File: src/rtl/quant_pkg.sv
// rtl/quant_pkg.sv - shared widths, data types and FSM states for requant_writeback
package quant_pkg;

  localparam int QUANT_DW = 16;
  localparam int PROD_W   = 3 * QUANT_DW;

  typedef logic signed [2*QUANT_DW-1:0] acc_t;
  typedef logic signed [PROD_W-1:0]     prod_t;
  typedef logic signed [QUANT_DW-1:0]   tok_t;

  localparam tok_t TOK_MAX = {1'b0, {(QUANT_DW-1){1'b1}}};
  localparam tok_t TOK_MIN = {1'b1, {(QUANT_DW-1){1'b0}}};

  typedef enum logic [1:0] {
    ST_IDLE,
    ST_ISSUE,
    ST_DRAIN,
    ST_FIN
  } state_t;

endpackage

File: src/rtl/requant_writeback_if.sv
// rtl/requant_writeback_if.sv - result-BRAM read port and token-BRAM write port bundle
interface requant_writeback_if #(
  parameter int ADDR_WIDTH = 10,
  parameter int DATA_WIDTH = 16
);

  logic                            acc_rd_en;
  logic [ADDR_WIDTH-1:0]           acc_rd_addr;
  logic signed [2*DATA_WIDTH-1:0]  acc_rd_data;
  logic                            tok_wr_en;
  logic [ADDR_WIDTH-1:0]           tok_wr_addr;
  logic signed [DATA_WIDTH-1:0]    tok_wr_data;

  modport master (
    output acc_rd_en, acc_rd_addr,
    input  acc_rd_data,
    output tok_wr_en, tok_wr_addr, tok_wr_data
  );

  modport slave (
    input  acc_rd_en, acc_rd_addr,
    output acc_rd_data,
    input  tok_wr_en, tok_wr_addr, tok_wr_data
  );

endinterface

File: src/rtl/requant_pipe.sv
// rtl/requant_pipe.sv - multiply/round/saturate datapath; REQUANT_RELU_EN adds ReLU after saturation
module requant_pipe
  import quant_pkg::*;
#(
  parameter int IDX_W = 4
) (
  input  logic             clk,
  input  logic             rst,
  input  logic             in_valid,
  input  logic [IDX_W-1:0] in_idx,
  input  acc_t             in_acc,
  input  tok_t             mult,
  input  logic [5:0]       shift,
  output logic             out_valid,
  output logic [IDX_W-1:0] out_idx,
  output tok_t             out_tok,
  output logic             out_clamp,
  output logic             inner_busy
);

  localparam logic [5:0] SH_MAX = 6'(PROD_W - 1);

  logic             s1_valid, s2_valid;
  logic [IDX_W-1:0] s1_idx, s2_idx;
  prod_t            s1_prod, s2_rnd;
  logic [5:0]       sh_eff;
  logic signed [PROD_W:0] rnd_bias, rnd_sum, rnd_shifted;
  tok_t             sat_tok;
  logic             sat_clamp;

  // Stage 1: full-width signed product of accumulator and multiplier
  always_ff @(posedge clk or negedge rst) begin
    if (!rst) begin
      s1_valid <= 1'b0;
      s1_idx   <= '0;
      s1_prod  <= '0;
    end else begin
      s1_valid <= in_valid;
      if (in_valid) begin
        s1_idx  <= in_idx;
        s1_prod <= prod_t'(in_acc) * prod_t'(mult);
      end
    end
  end

  // Round-half-up bias; one extra bit keeps the bias add from overflowing at the largest shift
  always_comb begin
    sh_eff   = (shift > SH_MAX) ? SH_MAX : shift;
    rnd_bias = '0;
    if (sh_eff != 6'd0) rnd_bias[sh_eff - 6'd1] = 1'b1;
    rnd_sum     = (PROD_W+1)'(s1_prod) + rnd_bias;
    rnd_shifted = rnd_sum >>> sh_eff;
  end

  // Stage 2: register the rounded, arithmetically shifted value
  always_ff @(posedge clk or negedge rst) begin
    if (!rst) begin
      s2_valid <= 1'b0;
      s2_idx   <= '0;
      s2_rnd   <= '0;
    end else begin
      s2_valid <= s1_valid;
      if (s1_valid) begin
        s2_idx <= s1_idx;
        s2_rnd <= prod_t'(rnd_shifted);
      end
    end
  end

  // Clamp to token range and flag any element that was altered
  always_comb begin
    sat_tok   = s2_rnd[QUANT_DW-1:0];
    sat_clamp = 1'b0;
    if (s2_rnd > prod_t'(TOK_MAX)) begin
      sat_tok   = TOK_MAX;
      sat_clamp = 1'b1;
    end else if (s2_rnd < prod_t'(TOK_MIN)) begin
      sat_tok   = TOK_MIN;
      sat_clamp = 1'b1;
    end
`ifdef REQUANT_RELU_EN
    if (sat_tok[QUANT_DW-1]) begin
      sat_tok   = '0;
      sat_clamp = 1'b1;
    end
`endif
  end

  // Stage 3: registered token write outputs
  always_ff @(posedge clk or negedge rst) begin
    if (!rst) begin
      out_valid <= 1'b0;
      out_idx   <= '0;
      out_tok   <= '0;
      out_clamp <= 1'b0;
    end else begin
      out_valid <= s2_valid;
      if (s2_valid) begin
        out_idx   <= s2_idx;
        out_tok   <= sat_tok;
        out_clamp <= sat_clamp;
      end
    end
  end

  assign inner_busy = s1_valid | s2_valid;

endmodule

File: src/rtl/requant_writeback.sv
// rtl/requant_writeback.sv - streams accumulators out, requantizes them and writes tokens back
module requant_writeback
  import quant_pkg::*;
#(
  parameter int ADDR_WIDTH   = 10,
  parameter int DATA_WIDTH   = QUANT_DW,
  parameter int NUM_NEURONS  = 16,
  parameter int BRAM_LATENCY = 3
) (
  input  logic                          clk,
  input  logic                          rst,
  input  logic                          start,
  input  logic signed [DATA_WIDTH-1:0]  scale_mult,
  input  logic [5:0]                    scale_shift,
  output logic                          busy,
  output logic                          done,
  output logic [$clog2(NUM_NEURONS):0]  sat_cnt,
  requant_writeback_if.master           bus
);

  localparam int               IDX_W    = $clog2(NUM_NEURONS);
  localparam int               SAT_W    = IDX_W + 1;
  localparam logic [IDX_W-1:0] IDX_LAST = IDX_W'(NUM_NEURONS - 1);

  state_t                 state;
  logic                   rd_en;
  logic [IDX_W-1:0]       rd_idx;
  tok_t                   mult_q;
  logic [5:0]             shift_q;
  logic [BRAM_LATENCY-1:0] al_v;
  logic [IDX_W-1:0]       al_idx [BRAM_LATENCY];
  logic                   wr_v, wr_clamp, pipe_busy, pipe_pending;
  logic [IDX_W-1:0]       wr_idx;
  tok_t                   wr_tok;

  assign pipe_pending = (|al_v) | pipe_busy;

  // Run control: latch scale, issue NUM_NEURONS reads, drain the pipeline, pulse done
  always_ff @(posedge clk or negedge rst) begin
    if (!rst) begin
      state   <= ST_IDLE;
      busy    <= 1'b0;
      done    <= 1'b0;
      rd_en   <= 1'b0;
      rd_idx  <= '0;
      mult_q  <= '0;
      shift_q <= '0;
    end else begin
      case (state)
        ST_IDLE: begin
          done <= 1'b0;
          if (start) begin
            mult_q  <= tok_t'(scale_mult);
            shift_q <= scale_shift;
            rd_idx  <= '0;
            rd_en   <= 1'b1;
            busy    <= 1'b1;
            state   <= ST_ISSUE;
          end
        end
        ST_ISSUE: begin
          rd_idx <= rd_idx + IDX_W'(1);
          if (rd_idx == IDX_LAST) begin
            rd_en <= 1'b0;
            state <= ST_DRAIN;
          end
        end
        ST_DRAIN: begin
          // Only the final write stage may still be occupied: done lands right after it
          if (!pipe_pending) begin
            done  <= 1'b1;
            busy  <= 1'b0;
            state <= ST_FIN;
          end
        end
        ST_FIN: begin
          done  <= 1'b0;
          state <= ST_IDLE;
        end
        default: state <= ST_IDLE;
      endcase
    end
  end

  // Delay read valid/index to the cycle the BRAM returns the matching data
  always_ff @(posedge clk or negedge rst) begin
    if (!rst) begin
      al_v <= '0;
      for (int k = 0; k < BRAM_LATENCY; k++) al_idx[k] <= '0;
    end else begin
      al_v[0]   <= rd_en;
      al_idx[0] <= rd_idx;
      for (int k = 1; k < BRAM_LATENCY; k++) begin
        al_v[k]   <= al_v[k-1];
        al_idx[k] <= al_idx[k-1];
      end
    end
  end

  // Clamp counter, cleared when a run is accepted
  always_ff @(posedge clk or negedge rst) begin
    if (!rst) begin
      sat_cnt <= '0;
    end else if (state == ST_IDLE && start) begin
      sat_cnt <= '0;
    end else if (wr_v && wr_clamp) begin
      sat_cnt <= sat_cnt + SAT_W'(1);
    end
  end

  requant_pipe #(.IDX_W(IDX_W)) u_pipe (
    .clk        (clk),
    .rst        (rst),
    .in_valid   (al_v[BRAM_LATENCY-1]),
    .in_idx     (al_idx[BRAM_LATENCY-1]),
    .in_acc     (acc_t'(bus.acc_rd_data)),
    .mult       (mult_q),
    .shift      (shift_q),
    .out_valid  (wr_v),
    .out_idx    (wr_idx),
    .out_tok    (wr_tok),
    .out_clamp  (wr_clamp),
    .inner_busy (pipe_busy)
  );

  assign bus.acc_rd_en   = rd_en;
  assign bus.acc_rd_addr = ADDR_WIDTH'(rd_idx);
  assign bus.tok_wr_en   = wr_v;
  assign bus.tok_wr_addr = ADDR_WIDTH'(wr_idx);
  assign bus.tok_wr_data = wr_tok;

endmodule
File: src/flat_wrapper.sv
// flat-port wrapper written by rule: the top's interface ports become plain ports
module requant_writeback_flat import quant_pkg::*;
#(
  parameter int ADDR_WIDTH   = 10,
  parameter int DATA_WIDTH   = QUANT_DW,
  parameter int NUM_NEURONS  = 16,
  parameter int BRAM_LATENCY = 3
)
  (clk, rst, start, scale_mult, scale_shift, busy, done, sat_cnt, bus_acc_rd_en, bus_acc_rd_addr, bus_acc_rd_data, bus_tok_wr_en, bus_tok_wr_addr, bus_tok_wr_data);
  requant_writeback_if #(.ADDR_WIDTH(ADDR_WIDTH), .DATA_WIDTH(DATA_WIDTH)) bus_i ();
  input  logic clk;
  input  logic rst;
  input  logic start;
  input  logic signed [DATA_WIDTH-1:0] scale_mult;
  input  logic [5:0] scale_shift;
  output logic busy;
  output logic done;
  output logic [$clog2(NUM_NEURONS):0] sat_cnt;
  output wire logic [$bits(bus_i.acc_rd_en)-1:0] bus_acc_rd_en;
  output wire logic [$bits(bus_i.acc_rd_addr)-1:0] bus_acc_rd_addr;
  input wire logic [$bits(bus_i.acc_rd_data)-1:0] bus_acc_rd_data;
  output wire logic [$bits(bus_i.tok_wr_en)-1:0] bus_tok_wr_en;
  output wire logic [$bits(bus_i.tok_wr_addr)-1:0] bus_tok_wr_addr;
  output wire logic [$bits(bus_i.tok_wr_data)-1:0] bus_tok_wr_data;
  assign bus_acc_rd_en = bus_i.acc_rd_en;
  assign bus_acc_rd_addr = bus_i.acc_rd_addr;
  assign bus_i.acc_rd_data = bus_acc_rd_data;
  assign bus_tok_wr_en = bus_i.tok_wr_en;
  assign bus_tok_wr_addr = bus_i.tok_wr_addr;
  assign bus_tok_wr_data = bus_i.tok_wr_data;
  requant_writeback #(.ADDR_WIDTH(ADDR_WIDTH), .DATA_WIDTH(DATA_WIDTH), .NUM_NEURONS(NUM_NEURONS), .BRAM_LATENCY(BRAM_LATENCY)) u_core (.clk(clk), .rst(rst), .start(start), .scale_mult(scale_mult), .scale_shift(scale_shift), .busy(busy), .done(done), .sat_cnt(sat_cnt), .bus(bus_i));
endmodule
File: config.mk
export PLATFORM = ihp-sg13g2
export DESIGN_NAME = requant_writeback_flat
export DESIGN_NICKNAME = d
export VERILOG_FILES = /design/src/rtl/quant_pkg.sv /design/src/rtl/requant_writeback_if.sv /design/src/rtl/requant_pipe.sv /design/src/rtl/requant_writeback.sv /design/src/flat_wrapper.sv
export SDC_FILE = /design/constraint.sdc
export NUM_CORES = 2
export LEC_CHECK = 0
export ABC_AREA = 1
export ABC_CLOCK_PERIOD_IN_PS = 7100
export BUFFER_PORTS_ARGS = -buffer_cell sg13g2_buf_2
export CAP_MARGIN = 20
export CORE_ASPECT_RATIO = 2
export CORE_MARGIN = 20
export CORE_UTILIZATION = 60
export DETAILED_ROUTE_END_ITERATION = 8
export PLACE_DENSITY = 0.77
export SLEW_MARGIN = 20
export SYNTH_ARGS = -nofsm -noshare
export SYNTH_HDL_FRONTEND = slang
export SYNTH_HIERARCHICAL = 1
export SYNTH_SLANG_ARGS = --single-unit
File: constraint.sdc
create_clock -name clk -period 7.1 [get_ports clk]
set_input_delay 0.71 -clock clk [delete_from_list [all_inputs] [get_ports clk]]
set_output_delay 0.71 -clock clk [all_outputs]
set_load 0.005 [all_outputs]
==> results.json <==
{
  "syn_area_um2": 60900,
  "cts.sinks": 179,
  "grt_start_max_net_pins": 9,
  "dr.first_iter.drc_count": 2205,
  "max-clock-path-buffers": 3,
  "totalWireLength_um": 116000,
  "grt_pass1_wl_um": 186000,
  "cts_tree": "built",
  "maxCapViolCount": 0,
  "slowest_stage": "nor2b_1",
  "synth_seq_cells": 179,
  "row_count": 118,
  "worstSetupPathType": "flip-flop to flip-flop",
  "fin_crit_ns": 4.94,
  "drc": 0,
  "place_area_um2": 58700,
  "vias_per_cell": 5.91,
  "die_area_um2": 130000,
  "final_layout_size_suffix_gt1_share_pct": 6.90,
  "overflow": 0,
  "min_path_cells": 0,
  "cts_buffers": 41,
  "start_util_pct": 60.7,
  "die_height_um": 490,
  "ys.flop_type": "dfrbpq_1",
  "hold_path_class": "flip-flop to flip-flop",
  "cp_data_arrival_time_ns": 5.08,
  "cts_resized": 0,
  "diodes": 0,
  "rsz0062_at_grt": "no",
  "crit_top_cell": "nand2_2",
  "syn_to_final_growth_pct": -0.453,
  "path_clk_slew_ns": 0.02,
  "crit_fanout": 8,
  "finish.net_count": 5569,
  "cp.required_ns": 7.23,
  "setup_viol": 0,
  "avgRoutedWirePerCell_um": 21.1,
  "worst_pin_slew_ns": 0.756,
  "first_pass_iters": 5,
  "grt_pass1_vias": 29600,
  "end_kind": "flip-flop",
  "die_w_um": 265,
  "drv_slew": 0,
  "place.gp.congestion": 0.579,
  "cts_setup_buffers": 0,
  "ys_seq_area_share_pct": 14.4,
  "clock-root-buffer": "buf_16",
  "synth.avg_cell_area_um2": 11.4,
  "yosys.cell_types.count": 40,
  "portBuffers": 89,
  "antenna_found_initial": 0,
  "fin_crit_sh_pct": 69.6,
  "final_common_cell": "nand2_1",
  "layout_common_cells": "nand2_1, xor2_1, inv_1",
  "taps": 0,
  "tns_ns": 0,
  "cpPeakStageDelay_ns": 0.39,
  "drv_fanout": 0,
  "hold_viol_final": 0,
  "cp-start-kind": "flip-flop",
  "ios": 102,
  "slew_headroom_pct": 69.8,
  "clk_latency_ns": 0.27,
  "core_area_um2": 100000,
  "ant_nets": 0,
  "htree_levels": 5,
  "dpl.hpwl_um": 100000,
  "postCtsHoldBufs": 0,
  "yosys_warnings": 5,
  "num_vias": 32700,
  "fin_area_um2": 60600,
  "fmax_mhz": 202,
  "reg2regPathDepth": 50,
  "grt_usage_pct": 11.7,
  "fin_skew_ns": 0.0156,
  "status": "complete, no violations",
  "synth_cells": 5356
}
-- flip-flops by register name, indices dropped and copies added, names as in the netlist --
name                     flops
u_core/u_pipe/s2_idx         4
u_core/done                  1
u_core/u_pipe/out_tok       16
u_core/shift_q               6
u_core/sat_cnt               5
u_core/rd_idx                4
u_core/busy                  1
u_core/bus.acc_rd_en         1
u_core/u_pipe/s1_idx         4
u_core/u_pipe/out_valid      1
u_core/u_pipe/s2_valid       1
u_core/u_pipe/s1_valid       1
u_core/mult_q               16
u_core/u_pipe/out_idx        4
u_core/state                 2
u_core/al_v                  3
u_core/u_pipe/out_clamp      1
u_core/u_pipe/s2_rnd        48
u_core/al_idx               12
u_core/u_pipe/s1_prod       48
-- cell type report --
type                    count  area, um2
inverters                 530       2990
tie cells                  12       87.1
multi-input cells        4371      43900
clock inverters            13       70.8
repair buffers            377       2900
fillers                  5917      39600
clock buffers              41       1860
flip-flops and latches    179       8770
-- worst max-delay path, delay by kind of cell, from the launching register on --
kind	cells	cell delay, ns
AND/OR/NAND/NOR	39	3.13
AO/OA/AOI/OAI	7	0.93
XOR/XNOR	1	0.13
flip-flops	1	0.26
buffers and inverters	3	0.34
-- cells in the mapped netlist, types with 13 or more instances --
| master | instances | area share (%) |
|---|---|---|
| a22oi_1 | 67 | 1.2 |
| nor2_2 | 13 | 0.23 |
| a221oi_1 | 17 | 0.41 |
| nand3_1 | 169 | 2.5 |
| nor2b_1 | 86 | 1.3 |
| and2_1 | 178 | 2.7 |
| dfrbpq_1 | 179 | 14 |
| buf_16 | 58 | 4.3 |
| buf_2 | 42 | 0.63 |
| nor2_1 | 495 | 5.9 |
| inv_2 | 14 | 0.17 |
| a21o_1 | 150 | 3.1 |
| nand2_2 | 171 | 3.1 |
| nand2b_2 | 23 | 0.55 |
| inv_1 | 507 | 4.5 |
| xor2_1 | 522 | 12 |
| nand2_1 | 1015 | 12 |
| o21ai_1 | 251 | 3.7 |
| mux2_1 | 21 | 0.63 |
| xnor2_1 | 465 | 11 |
| buf_4 | 31 | 0.74 |
| nand2b_1 | 163 | 2.4 |
| nor3_1 | 58 | 0.86 |
| a21oi_1 | 435 | 6.5 |
| buf_1 | 102 | 1.2 |
| buf_8 | 41 | 1.6 |
-- worst paths after layout --
path	start	to	slack (ns)
worst min-delay path	u_core/al_idx[4]$_DFF_PN0_	u_core/al_idx[0]$_DFF_PN0_	0.19
worst max-delay path	u_core/shift_q[4]$_DFFE_PN0P_	u_core/u_pipe/s2_rnd[11]$_DFFE_PN0P_	2.16
max in group asynchronous	rst	u_core/u_pipe/out_idx[2]$_DFFE_PN0P_	4.87
min in group asynchronous	rst	u_core/mult_q[7]$_DFFE_PN0P_	0.65
worst min register to register	u_core/al_idx[4]$_DFF_PN0_	u_core/al_idx[0]$_DFF_PN0_	0.19
worst max register to register	u_core/shift_q[4]$_DFFE_PN0P_	u_core/u_pipe/s2_rnd[11]$_DFFE_PN0P_	2.16
-- through the flow --
stage	util, %	setup WS (ns)	std cells	hold slack [ns]
final	60.5	2.16	5523	0.190
after global routing	60.5	1.68	5523	0.191
after CTS	60.5	2.22	5523	0.186
after detailed placement	58.5	2.04	5469	0.184
after global placement	58.5	2.14	5469	0.184
after floorplan	-	2.83	5367	0.184
-- cells by family after synthesis --
logic type      count (synthesis)  synth area share [%]
simple gates                 2431                  32.7
xor+xnor                      987                  23.5
compound gates                932                  15.2
buf+inv                       805                  13.4
flops                         179                  14.4
mux                            21                 0.626
other cells                     1                0.0119
-- per-layer routing --
metal	track usage [%]	routed length [um]	vias to the layer above
Metal5	0	3	-
Metal3	12.8	35500	1361
Metal4	1.51	12100	4
Metal1	-	-	17200
Metal2	34.6	68800	14100
Power is left out: the tool's default activity adds up to more than one toggle a clock period on the data nets, which glitch-free logic cannot reach.
